[src/rtl/multi_ch_clk_gate_ctrl_pkg.sv]
// Shared types and parameter checks for the multi-channel clock-gating controller.
package multi_ch_clk_gate_ctrl_pkg;

  // Per-channel FSM encoding
  typedef enum logic [1:0] {
    StOff   = 2'b00,
    StWake  = 2'b01,
    StRun   = 2'b10,
    StGated = 2'b11
  } ch_state_e;

  localparam int unsigned MaxNumCh     = 16;
  localparam int unsigned MaxWakeDelay = 15;
  localparam int unsigned MaxIdleCntW  = 32;
  // Wide enough to hold MaxWakeDelay - 1
  localparam int unsigned WakeCntW     = 4;

  // True when the instance parameters are within their supported ranges
  function automatic bit params_ok(input int unsigned num_ch,
                                   input int unsigned idle_cnt_w,
                                   input int unsigned wake_delay);
    return (num_ch >= 1) && (num_ch <= MaxNumCh) &&
           (idle_cnt_w >= 1) && (idle_cnt_w <= MaxIdleCntW) &&
           (wake_delay >= 1) && (wake_delay <= MaxWakeDelay);
  endfunction

endpackage

[src/rtl/clk_gate_cell.sv]
// Latch-based glitch-free clock gate; stands in for the library ICG cell.
module clk_gate_cell (
  input  logic CLK,
  input  logic CLKEN,
  input  logic TESTMODE,
  output logic CLKOUT
);

  logic en_l;

  // Enable is captured only while CLK is low, so it cannot change during a high phase
  always_latch begin
    if (!CLK) en_l <= CLKEN | TESTMODE;
  end

  assign CLKOUT = CLK & en_l;

endmodule

[src/rtl/multi_ch_clk_gate_ctrl.sv]
// Multi-channel clock-gating controller: per-channel enable, idle auto-gating and
// request-driven wake with a four-phase acknowledge.
module multi_ch_clk_gate_ctrl
  import multi_ch_clk_gate_ctrl_pkg::*;
#(
  parameter int unsigned NUM_CH     = 4,
  parameter int unsigned IDLE_CNT_W = 8,
  parameter int unsigned WAKE_DELAY = 2
) (
  input  logic                  HCLK,
  input  logic                  HRESETn,
  input  logic                  TESTMODE,
  input  logic [NUM_CH-1:0]     CH_ENABLE,
  input  logic [NUM_CH-1:0]     CH_ACTIVE,
  input  logic [IDLE_CNT_W-1:0] IDLE_LIMIT,
  input  logic [NUM_CH-1:0]     CH_WAKE_REQ,
  output logic [NUM_CH-1:0]     CH_WAKE_ACK,
  output logic [NUM_CH-1:0]     CH_GATED,
  output logic [NUM_CH-1:0]     GCLK
);

  if (!params_ok(NUM_CH, IDLE_CNT_W, WAKE_DELAY)) begin : g_param_err
    $error("multi_ch_clk_gate_ctrl: parameter out of range");
  end

  localparam logic [WakeCntW-1:0] WakeLast = WakeCntW'(WAKE_DELAY - 1);

  for (genvar i = 0; i < NUM_CH; i++) begin : g_ch
    ch_state_e             state_q, state_d;
    logic [WakeCntW-1:0]   wake_cnt_q, wake_cnt_d;
    logic [IDLE_CNT_W-1:0] idle_cnt_q, idle_cnt_d;
    logic [IDLE_CNT_W-1:0] idle_inc;
    logic                  clken_q, clken_d;
    logic                  gated_q, gated_d;
    logic                  ack_q, ack_d;
    logic                  busy;

    assign busy     = CH_ACTIVE[i] | CH_WAKE_REQ[i];
    // Saturating increment so a long idle stretch never wraps back below the limit
    assign idle_inc = (&idle_cnt_q) ? idle_cnt_q : idle_cnt_q + IDLE_CNT_W'(1);

    // State and registered outputs
    always_ff @(posedge HCLK or negedge HRESETn) begin
      if (!HRESETn) begin
        state_q    <= StOff;
        wake_cnt_q <= '0;
        idle_cnt_q <= '0;
        clken_q    <= 1'b0;
        gated_q    <= 1'b1;
        ack_q      <= 1'b0;
      end else begin
        state_q    <= state_d;
        wake_cnt_q <= wake_cnt_d;
        idle_cnt_q <= idle_cnt_d;
        clken_q    <= clken_d;
        gated_q    <= gated_d;
        ack_q      <= ack_d;
      end
    end

    // Next state and counters; a dropped enable overrides everything
    always_comb begin
      state_d    = state_q;
      wake_cnt_d = wake_cnt_q;
      idle_cnt_d = idle_cnt_q;
      if (!CH_ENABLE[i]) begin
        state_d    = StOff;
        wake_cnt_d = '0;
        idle_cnt_d = '0;
      end else begin
        unique case (state_q)
          StOff: begin
            state_d    = StWake;
            wake_cnt_d = '0;
          end
          StWake: begin
            if (wake_cnt_q == WakeLast) begin
              state_d    = StRun;
              wake_cnt_d = '0;
              idle_cnt_d = '0;
            end else begin
              wake_cnt_d = wake_cnt_q + WakeCntW'(1);
            end
          end
          StRun: begin
            if (busy) begin
              idle_cnt_d = '0;
            end else begin
              idle_cnt_d = idle_inc;
              // Gate on the edge that samples the IDLE_LIMIT-th idle cycle
              if ((IDLE_LIMIT != '0) && (idle_inc >= IDLE_LIMIT)) state_d = StGated;
            end
          end
          StGated: begin
            if (busy) begin
              state_d    = StWake;
              wake_cnt_d = '0;
              idle_cnt_d = '0;
            end
          end
        endcase
      end
    end

    // Registered outputs derived from the next state
    always_comb begin
      clken_d = (state_d == StWake) || (state_d == StRun);
      gated_d = !clken_d;
      ack_d   = ack_q;
      if ((state_d == StOff) || !CH_WAKE_REQ[i]) begin
        ack_d = 1'b0;
      end else if (state_q == StRun) begin
        ack_d = 1'b1;
      end
    end

    assign CH_WAKE_ACK[i] = ack_q;
    assign CH_GATED[i]    = gated_q;

    clk_gate_cell u_cg (
      .CLK      (HCLK),
      .CLKEN    (clken_q),
      .TESTMODE (TESTMODE),
      .CLKOUT   (GCLK[i])
    );
  end

endmodule

[config.mk]
export PLATFORM = asap7
export DESIGN_NAME = multi_ch_clk_gate_ctrl
export DESIGN_NICKNAME = d
export VERILOG_FILES = /design/src/rtl/multi_ch_clk_gate_ctrl_pkg.sv /design/src/rtl/clk_gate_cell.sv /design/src/rtl/multi_ch_clk_gate_ctrl.sv
export SDC_FILE = /design/constraint.sdc
export NUM_CORES = 1
export LEC_CHECK = 0
export BUFFER_PORTS_ARGS = -buffer_cell BUFx2_ASAP7_75t_R
export CAP_MARGIN = 20
export CELL_PAD_IN_SITES_DETAIL_PLACEMENT = 0
export CELL_PAD_IN_SITES_GLOBAL_PLACEMENT = 1
export CORE_MARGIN = 2
export CORE_UTILIZATION = 54
export CORNER = TC
export CTS_BUF_LIST = BUFx2_ASAP7_75t_R
export CTS_CLUSTER_DIAMETER = 30
export CTS_CLUSTER_SIZE = 28
export DETAILED_ROUTE_END_ITERATION = 7
export PLACE_DENSITY = 0.91
export SLEW_MARGIN = 20
export SYNTH_ARGS = -nofsm -noshare
export SYNTH_HDL_FRONTEND = slang
export SYNTH_SLANG_ARGS = --single-unit
export TNS_END_PERCENT = 20
[constraint.sdc]
# times in ps, capacitances in fF
create_clock -name HCLK -period 580 [get_ports HCLK]
set_clock_uncertainty 10 [all_clocks]
set_input_delay 29 -clock HCLK [delete_from_list [all_inputs] [get_ports HCLK]]
set_output_delay 29 -clock HCLK [all_outputs]
set_load 3 [all_outputs]
# == After elaboration in Yosys (flattened, before gate mapping) ==
# Cells that the tools add are included.
# op_classes
addsub,8
order_cmp,4
eq_ne,40
n_mux,76
n_bitwise,12
n_reduce_logical,45
# ops
operator,count
8-bit 2-to-1 mux,20
8-bit one-hot mux with 3 select lines,4
4-bit 2-to-1 mux,12
4-bit one-hot mux with 3 select lines,4
2-bit 2-to-1 mux,20
"8-bit by 1-bit adder with 8-bit output, second input constant",4
8-bit >= comparator,4
"4-bit by 1-bit != test with 1-bit output, second input constant",8
2-bit one-hot mux with 4 select lines,4
8-bit AND reduction,4
"2-bit equality test, second input constant",12
"3-bit != test, second input constant",8
"4-bit by 1-bit adder with 4-bit output, second input constant",4
"2-bit by 1-bit equality test with 1-bit output, second input constant",8
"4-bit by 1-bit equality test with 1-bit output, second input constant",4
2-bit zero test,8
1-bit 2-to-1 mux,12
3-bit AND reduction,4
1-bit zero test,8
1-bit logical OR,8
1-bit OR,8
2-bit AND reduction,4
2-bit nonzero test,4
8-bit nonzero test,1
other kinds (2),8
# word_totals
ff_bits,68
latch_bits,4
inputBits,23

# == Longest topological paths before layout ==
# Gate-level depths: netlist (run 1).
# logic_depth
depth_word,11
ltp_mapped,9
depth_no_buf,7

# == Hierarchy ==
# Synthesis (run 1) repeated with hierarchy kept, for this count alone.
# unflattened
hier_cells,570
hier_area_um2,74.037
# modules_own_cells
mod,n_inst,cells_per_inst,area_per_inst_um2
multi_ch_clk_gate_ctrl,1,558,72.113
clk_gate_cell,4,3,0.481

==> results.py, run 1 <==
metrics = {
    "cts": {
        "cts_tree": "done",
        "cts_resized": 0,
        "hold_buffers": 53,
        "cts_setup_buffers": 0,
        "clock_latency_ps": 85,
        "path_clk_slew_ps": 40,
    },
    "place": {
        "place_inst": 763,
        "dp.final_hpwl_mm": 1.12,
        "finalWeightedCongestion": 0.561,
        "dp_slack_ps": 170,
        "port_buffers": 34,
    },
    "setup_path": {
        "crit_arrival_ps": 466,
        "reg2reg_depth": 8,
        "r2r_start": "g_ch[2].idle_cnt_q[0]",
        "cp_slowest_cell": "DLLx1",
        "path_cells": "AND2x2, BUFx2",
        "cp_top_family": "latches",
        "reg2reg_to": "g_ch[2].gated_q",
        "cpPeakStageDelay_ps": 50,
        "worst_ep_required_time_ps": 541,
        "crit_type": "latch to primary output",
        "regToRegSetupSlack_ps": 160,
        "end_kind": "primary output",
        "cp_max_fo": 1,
        "cp-start-kind": "latch",
        "critPathBufInv": 1,
    },
    "synthesis": {
        "yosysTopAreaCellShare_pct": 32.3,
        "netlist_instances": 626,
        "ys_warn_count": 1,
        "synth_flop_cell": "DFFASRHQNx1",
        "synth_area_leaders": "DFFASRHQNx1, AO21x1, OA21x2, AND2x2, OR3x1",
        "postSynth.asyncResetShare_pct": 94.4,
        "mappedNetlistArea_um2": 79.8,
        "ys_ff_latch": 72,
        "synth_xor_area_share_pct": 1.61,
        "synth-simple-area-share_pct": 25.1,
        "synth_top_area_cell": "DFFASRHQNx1",
        "synth_compound_area_share_pct": 29.6,
        "postSynthAreaPerCell_um2": 0.128,
        "synth_comb_area_leader": "compound AO/OA/AOI/OAI gates",
        "synth_adder_area_share_pct": 0.658,
        "yosysUniqueCellTypes": 45,
    },
    "finish": {
        "final_nets": 766,
        "fillerInstances": 770,
        "layout-drive-gt1-share_pct": 34.4,
        "diodes": 0,
        "instances_no_fill": 836,
        "area_growth_pct": 10.9,
    },
    "floorplan": {
        "die_area_um2": 261,
        "chipHeight_um": 16.2,
        "initial_utilization_pct": 55.6,
        "row_count": 44,
        "die_w_um": 16.2,
        "core_um2": 144,
        "ioPinCount": 35,
    },
    "drt": {
        "drt_iter0_markers": 203,
        "wl_mm": 1.57,
        "via_per_inst": 7.31,
        "ant_nets": 0,
        "dr_wl_m4_um": 145,
        "drc_errors": 0,
        "wl_m3_um": 808,
        "vias": 6111,
        "wl_per_cell_um": 1.87,
        "wl_m2_um": 568,
        "dr.pass1.iters": 4,
    },
    "worst_hold_path": {
        "whs_endpoint": "g_ch[3].u_cg.en_l",
        "min-delay-start": "TESTMODE",
        "hold_path_class": "input port to latch",
        "holdPathStages": 5,
    },
    "sta": {
        "fin_tns_setup_ps": 0,
        "tightest_slew_ps": 125,
        "hold_viol_final": 0,
        "timing.final.max_slew_violations": 0,
        "rsz0062_at_grt": "no",
        "setup_ws_ps": 75.0,
        "timing.slew.headroom_pct": 61.0,
        "setup_violations": 0,
    },
    "run": {
        "drv_cap": 0,
    },
    "power_and_ir_drop": {
        "vdd_ir_drop_max_mv": 1.14,
        "p_leak_uw": 0.0668,
        "power_density_mw_per_mm2": 3130,
    },
    "grt": {
        "overflow": 0,
        "grt_max_degree": 43,
        "track_usage_pct": 7.28,
        "grt_pass1_vias": 5597,
        "grt_pass1_wl_mm": 2.54,
    },
    "outcome": {
        "status": "complete, no violations",
    },
}
## cell families (layout without fill, tap and decap cells)
group                    after synthesis  in the layout
AO/OA/AOI/OAI                        212            212
buffers and inverters                117            172
latches                                4              4
other                                  1             68
adder cells (fa/ha/maj)                4              4
flip-flops                            68             68
XOR/XNOR                               8              8
AND/OR/NAND/NOR                      212            212
## power breakdown
group | internal, µW | switching, µW | total, µW
registers | 94.9 | 5.96 | 101
clock network | 39.5 | 71.8 | 111
logic | 29.3 | 35.6 | 64.9
## registers in the layout, summed over array words and instances (netlist names)
register	cells
g_ch.idle_cnt_q	32
g_ch.wake_cnt_q	16
g_ch.state_q	8
g_ch.ack_q	4
g_ch.clken_q	4
g_ch.gated_q	4
g_ch.u_cg.en_l	4
## metrics by stage
stage                     area, µm²  hold WS, ps  total power (µW)  utilization (%)
after CTS                      88.6         2.71               278             61.6
final                          88.6         6.53               277             61.6
after global routing           88.6        0.591               289             61.6
after global placement         83.2         43.0               182             57.9
after floorplan                82.8        -7.67               174                -
after detailed placement       83.2         42.3               183             57.9
## worst register-to-register path: cells and delay by family (launching register included)
kind | cells | stage delay, ps
and+or+nand+nor | 5 | 223
AOI/OAI and AO/OA | 2 | 55
DFF | 1 | 97
buffers and inverters | 1 | 21
## layout make-up
| type | count | area (µm²) | share of cell area, % |
|---|---|---|---|
| flip-flops and latches | 72 | 26.7 | 30.1 |
| multi-input cells | 436 | 45.5 | 51.4 |
| clock inverters | 7 | 0.583 | 0.659 |
| clock buffers | 17 | 1.24 | 1.40 |
| inverters | 64 | 2.81 | 3.18 |
| tie cells | 68 | 2.97 | 3.36 |
| well taps | 88 | 2.57 | 2.90 |
| repair buffers | 84 | 6.20 | 7.00 |
## placed cells by master, fill, tap and decap left out, types with 6 or more instances in the layout
master / instances
OA22x2: 6
OR3x1: 32
AND2x2: 34
INVx1: 63
NOR2x1: 27
AND4x1: 10
AND3x1: 21
TIEHIx1: 68
OR2x2: 23
AO22x1: 8
OR4x1: 18
BUFx2: 100
AOI21x1: 15
XNOR2x2: 6
OAI21x1: 19
OA211x2: 13
AO32x1: 6
AO21x1: 62
OA21x2: 52
OAI22x1: 18
NOR3x1: 7
DFFASRHQNx1: 68
NAND2x1: 26
## cell usage after synthesis (4+ instances only)
cell         number
AO22x1            8
XNOR2x2           6
INVx1            63
OA22x2            6
NAND3x1           4
OR5x1             4
MAJx2             4
AND4x1           10
AND2x2           34
OA211x2          13
AO32x1            6
OR3x1            32
AOI21x1          15
AO21x1           62
NOR3x1            7
AND3x1           21
NAND2x1          26
OR2x2            23
NOR2x1           27
OAI22x1          18
BUFx2            36
BUFx6f            8
DFFASRHQNx1      68
DLLx1             4
OR4x1            18
OAI21x1          19
OA21x2           52
## metal layers
| layer | global-route usage (%) | part of all wire, % |
|---|---|---|
| M5 | 2.32 | 2.6 |
| M4 | 2.44 | 9.3 |
| M7 | 0 | 0 |
| M3 | 15.1 | 52 |
| M2 | 15.3 | 36 |
| M6 | 0.354 | 0.19 |
## how the worst max path moves through the flow
stage	from	cells after the start	endpoint
finish	g_ch[3].u_cg.en_l	2	GCLK[3]
global route	g_ch[0].u_cg.en_l	2	GCLK[0]
CTS	g_ch[2].u_cg.en_l	2	GCLK[2]
detailed placement	g_ch[2].u_cg.en_l	2	GCLK[2]
global placement	g_ch[1].u_cg.en_l	2	GCLK[1]
floorplan	g_ch[0].u_cg.en_l	2	GCLK[0]
Note: power is estimated with default switching activity, not from simulation.
==> run 2: changes to the inputs <==
- SYNTH_HIERARCHICAL: default -> 1
- SYNTH_MINIMUM_KEEP_SIZE: default -> 0
==> results.py, run 2 <==
metrics = {
    "power_and_ir_drop": {
        "combPwrFrac_pct": 25.2,
        "clockPowerShare_pct": 38.7,
        "p_int_uw": 163,
        "netSwitchingFraction_pct": 40.0,
        "vdd_ir_drop_max_mv": 1.19,
        "switchingPower_uw": 109,
        "p_leak_uw": 0.0630,
        "power_density_mw_per_mm2": 3250,
        "p_seq_share_pct": 36.1,
    },
    "synthesis": {
        "ys_warn_count": 36,
        "ys_ff_latch": 72,
        "netlist_instances": 570,
        "mappedNetlistArea_um2": 74.0,
        "synth_top_area_cell": "DFFASRHQNx1",
        "postSynthAreaPerCell_um2": 0.130,
        "synth_flop_cell": "DFFASRHQNx1",
        "synthTopCellsByCount": "DFFASRHQNx1, INVx1, AO21x1",
        "yosysUniqueCellTypes": 37,
        "yosysMostFrequentCell": "DFFASRHQNx1",
        "postSynth.asyncResetShare_pct": 94.4,
        "yosysTopAreaCellShare_pct": 34.8,
        "synth_area_leaders": "DFFASRHQNx1, AO21x1, OA21x2, AND2x2, INVx1",
    },
    "floorplan": {
        "chipHeight_um": 15.7,
        "core_um2": 132,
        "row_count": 42,
        "initial_utilization_pct": 56.2,
        "die_w_um": 15.7,
        "die_area_um2": 247,
        "ioPinCount": 35,
    },
    "grt": {
        "grt_pass1_wl_mm": 2.35,
        "overflow": 0,
        "track_usage_pct": 7.24,
        "grt_max_degree": 41,
        "grt_pass1_vias": 5175,
    },
    "outcome": {
        "status": "complete, no violations",
    },
    "setup_path": {
        "crit_type": "latch to primary output",
        "worst_ep_required_time_ps": 541,
        "cp-start-kind": "latch",
        "cp_max_fo": 1,
        "crit_arrival_ps": 467,
        "end_kind": "primary output",
    },
    "place": {
        "port_buffers": 34,
        "place_area_um2": 78.6,
        "dp.final_hpwl_mm": 1.01,
        "finalWeightedCongestion": 0.543,
    },
    "cts": {
        "cts_setup_buffers": 0,
        "clock_latency_ps": 85,
        "cts_tree": "done",
        "path_clk_slew_ps": 38,
    },
    "sta": {
        "timing.slew.headroom_pct": 41.0,
        "rsz0062_at_grt": "no",
        "fin_tns_setup_ps": 0,
        "setup_violations": 0,
        "timing.final.max_slew_violations": 0,
        "hold_viol_final": 0,
        "tightest_slew_ps": 189,
    },
    "drt": {
        "via_per_inst": 7.27,
        "wl_per_cell_um": 1.85,
        "ant_nets": 0,
        "wl_mm": 1.44,
        "dr.pass1.iters": 3,
        "drt_iter0_markers": 142,
        "vias": 5679,
        "drc_errors": 0,
    },
    "finish": {
        "largest_reg_flops": 32,
        "final_nets": 715,
        "layout_common_cells": "BUFx2, DFFASRHQNx1, TIEHIx1",
        "multi_input_area_um2": 41.2,
        "regArea_um2": 26.7,
        "area_growth_pct": 13.0,
        "fillerInstances": 713,
        "diodes": 0,
        "top_register": "g_ch.idle_cnt_q",
        "final_area_um2": 83.6,
        "layout_commonest_cell": "BUFx2",
        "layout-drive-gt1-share_pct": 36.9,
        "fin_util_pct": 63.5,
        "top_regs": "g_ch.idle_cnt_q x32, g_ch.wake_cnt_q x16, g_ch.state_q x8",
    },
    "run": {
        "drv_cap": 0,
    },
    "worst_hold_path": {
        "hold_path_class": "input port to latch",
    },
}
## run 2: cell types whose count changed in the layout (fill, tap and decap cells not counted), moves of 6 or more
cell     before  now
OR4x1        18   12
AOI21x1      15    3
AND4x1       10    3
AO22x1        8    2
NAND2x1      26   12
OAI21x1      19   12
AND3x1       21   30
## run 2: worst paths after layout
check                                       from                    end  slack [ps]  depth (start not counted)
max                            g_ch[3].u_cg/en_l                GCLK[3]          74                          2
min                                     TESTMODE      g_ch[3].u_cg/en_l           7                          4
max reg2reg                g_ch[3].idle_cnt_q[0]        g_ch[3].gated_q         177                          8
min reg2reg                g_ch[3].idle_cnt_q[4]  g_ch[3].idle_cnt_q[4]          49                          1
max in group asynchronous                HRESETn  g_ch[0].wake_cnt_q[3]         464                          6
min in group asynchronous                HRESETn        g_ch[1].gated_q          12                          6
## run 2: area by class of cell
type	instances	area share (%)
Tie cell	68	3.56
Timing Repair Buffer	80	6.99
Clock inverter	7	0.575
Multi-Input combinational cell	389	49.3
Tap cell	84	2.93
Clock buffer	17	1.48
Inverter	64	3.35
Sequential cell	72	31.9
## run 2: routing by layer
layer  vias to the layer above  GRT usage [%]  wire, µm
M3                         279           15.0       753
M4                          41           2.97       125
M1                        2171              -         -
M5                           0           2.25        38
M2                        3188           15.0       525
M7                           -              0         0
M6                           0              0         0
## run 2: critical path, stage by stage, from the launching register on
cell and delay, ps:
DLLx1 50, AND2x2 19, BUFx2 23
## run 2: power groups by stage
stage,clock [µW],sequential [µW],combinational [µW]
floorplan,13.9,100,52.5
global placement,20.5,102,61.0
detailed placement,20.5,102,62.0
CTS,107,98.3,68.2
global route,113,98.7,72.0
finish,105,98.4,68.5
## run 2: cells by family (layout without fill, tap and decap cells)
kind of cell | Yosys count | count (layout) | synth area share [%]
and+or+nand+nor | 189 | 189 | 24.5
AOI/OAI and AO/OA | 184 | 184 | 27.8
buffers and inverters | 108 | 168 | 8.31
DFF | 68 | 68 | 34.8
xor gates and xnor gates | 13 | 13 | 2.84
latches | 4 | 4 | 1.18
adders and majority gates | 3 | 3 | 0.532
other | 1 | 68 | 0.0591
## run 2: through the flow
| stage | worst slack [ps] | power (µW) | std cells | hold slack [ps] |
|---|---|---|---|---|
| final | 73.9 | 272 | 781 | 7.08 |
| after global routing | 62.1 | 284 | 781 | 0.114 |
| after CTS | 70.2 | 273 | 781 | 3.50 |
| after detailed placement | 170 | 184 | 712 | 39.3 |
| after global placement | 170 | 183 | 712 | 39.4 |
| after floorplan | 188 | 167 | 637 | -7.67 |
## run 2: timing repair
item / 4_1_cts / 5_1_grt
resized for setup: 0 / 0
hold buffers: 49 / 0
endpoints found under the setup margin: 0 / 0
endpoints found under the hold margin: 98 / 0
==> run 3: changes to the inputs <==
- MAX_ROUTING_LAYER: default -> M5
==> results.py, run 3 (synthesized netlist as in run 2, its figures left out) <==
metrics = {
    "cts": {
        "clock_latency_ps": 84,
        "hold_buffers": 48,
        "cts_resized": 0,
        "cts_setup_buffers": 0,
        "cts_tree": "done",
        "path_clk_slew_ps": 32,
    },
    "place": {
        "place_inst": 712,
        "dp.final_hpwl_mm": 1.01,
        "finalWeightedCongestion": 0.575,
        "port_buffers": 34,
    },
    "drt": {
        "ant_nets": 0,
        "wl_m3_um": 729,
        "dr.pass1.iters": 3,
        "dr_wl_m4_um": 136,
        "vias": 5573,
        "drt_iter0_markers": 106,
        "via_per_inst": 7.15,
        "wl_per_cell_um": 1.84,
        "highest_layer": "M5",
        "wl_m2_um": 522,
        "drc_errors": 0,
        "wl_mm": 1.43,
    },
    "finish": {
        "multi_input_area_um2": 41.2,
        "layout_common_cells": "BUFx2, DFFASRHQNx1, TIEHIx1",
        "fin_util_pct": 63.4,
        "instances_no_fill": 779,
        "top_regs": "g_ch.idle_cnt_q x32, g_ch.wake_cnt_q x16, g_ch.state_q x8",
        "top_register": "g_ch.idle_cnt_q",
        "largest_reg_flops": 32,
        "fillerInstances": 736,
        "area_growth_pct": 12.8,
        "layout-drive-gt1-share_pct": 36.7,
        "final_nets": 714,
        "diodes": 0,
        "regArea_um2": 26.7,
        "layout_commonest_cell": "BUFx2",
    },
    "sta": {
        "hold_viol_final": 0,
        "setup_violations": 0,
        "fin_tns_setup_ps": 0,
        "tightest_slew_ps": 190,
        "timing.final.max_slew_violations": 0,
        "rsz0062_at_grt": "no",
        "timing.slew.headroom_pct": 40.6,
    },
    "power_and_ir_drop": {
        "power_density_mw_per_mm2": 3230,
        "p_total_uw": 270,
        "vdd_ir_drop_max_mv": 1.22,
        "p_leak_uw": 0.0628,
    },
    "worst_hold_path": {
        "hold_path_class": "input port to register",
    },
    "setup_path": {
        "cpPeakStageDelay_ps": 48,
        "cp_max_fo": 1,
        "cp_top_family": "latches",
        "cp-start-kind": "latch",
        "path_cells": "AND2x2, BUFx2",
        "end_kind": "primary output",
        "worst_ep_required_time_ps": 541,
        "cp_slowest_cell": "DLLx1",
        "critPathBufInv": 1,
        "crit_type": "latch to primary output",
        "crit_arrival_ps": 464,
    },
    "floorplan": {
        "chipHeight_um": 15.7,
        "row_count": 42,
        "initial_utilization_pct": 56.2,
        "core_um2": 132,
        "ioPinCount": 35,
        "die_w_um": 15.7,
        "die_area_um2": 247,
    },
    "run": {
        "drv_cap": 0,
    },
    "grt": {
        "grt_pass1_wl_mm": 2.35,
        "overflow": 0,
        "track_usage_pct": 9.48,
        "grt_max_degree": 41,
        "grt_pass1_vias": 5173,
    },
    "outcome": {
        "status": "complete, no violations",
    },
}
## run 3: changes by cell type in the layout (fill, tap and decap cells not counted), sizes merged
| cell | delta |
|---|---|
| BUF | +3 |
| INV | -5 |
## run 3: worst min-delay path: cells and delay by family
| family | cells | cell delay, ps |
|---|---|---|
| and+or+nand+nor | 3 | 57 |
| buffers and inverters | 2 | 32 |
## run 3: metrics by stage
stage                     hold slack, ps  setup slack (ps)  area [µm²]
after global placement              39.4               170        78.6
after floorplan                    -7.67               188        77.0
after detailed placement            39.2               170        78.6
after global routing                2.85              66.6        83.5
final                               6.16              77.4        83.5
after CTS                          0.685              71.4        83.5
## run 3: cell type report
type                    count  area share (%)
tie cells                  68            3.56
inverters                  64            3.35
repair buffers             79            6.92
well taps                  84            2.93
clock inverters             2           0.140
clock buffers              21            1.83
multi-input cells         389            49.3
flip-flops and latches     72            31.9
## run 3: report_power, final
| group | internal, µW | switching, µW | total, µW | leakage (µW) |
|---|---|---|---|---|
| combinational | 32.0 | 36.3 | 68.3 | 0.0503 |
| sequential | 93.6 | 4.78 | 98.4 | 0.0107 |
| clock | 41.1 | 62.2 | 103 | 0.00188 |
| total | 167 | 103 | 270 | 0.0628 |
## run 3: worst paths after layout
check	startpoint	cells past startpoint	to	slack [ps]
max in group asynchronous	HRESETn	6	g_ch[0].wake_cnt_q[3]	462
min in group asynchronous	HRESETn	6	g_ch[3].gated_q	14
max	g_ch[1].u_cg/en_l	2	GCLK[1]	77
min reg2reg	g_ch[3].idle_cnt_q[4]	1	g_ch[3].idle_cnt_q[4]	50
max reg2reg	g_ch[1].idle_cnt_q[0]	8	g_ch[1].gated_q	175
min	CH_WAKE_REQ[1]	5	g_ch[1].state_q[1]	6
## run 3: routing by layer
layer / vias up / track usage [%]
M1: 2168 / -
M2: 3101 / 15.1
M3: 261 / 14.9
M4: 43 / 2.70
M5: 0 / 2.69
M6: 0 / -
M7: - / -
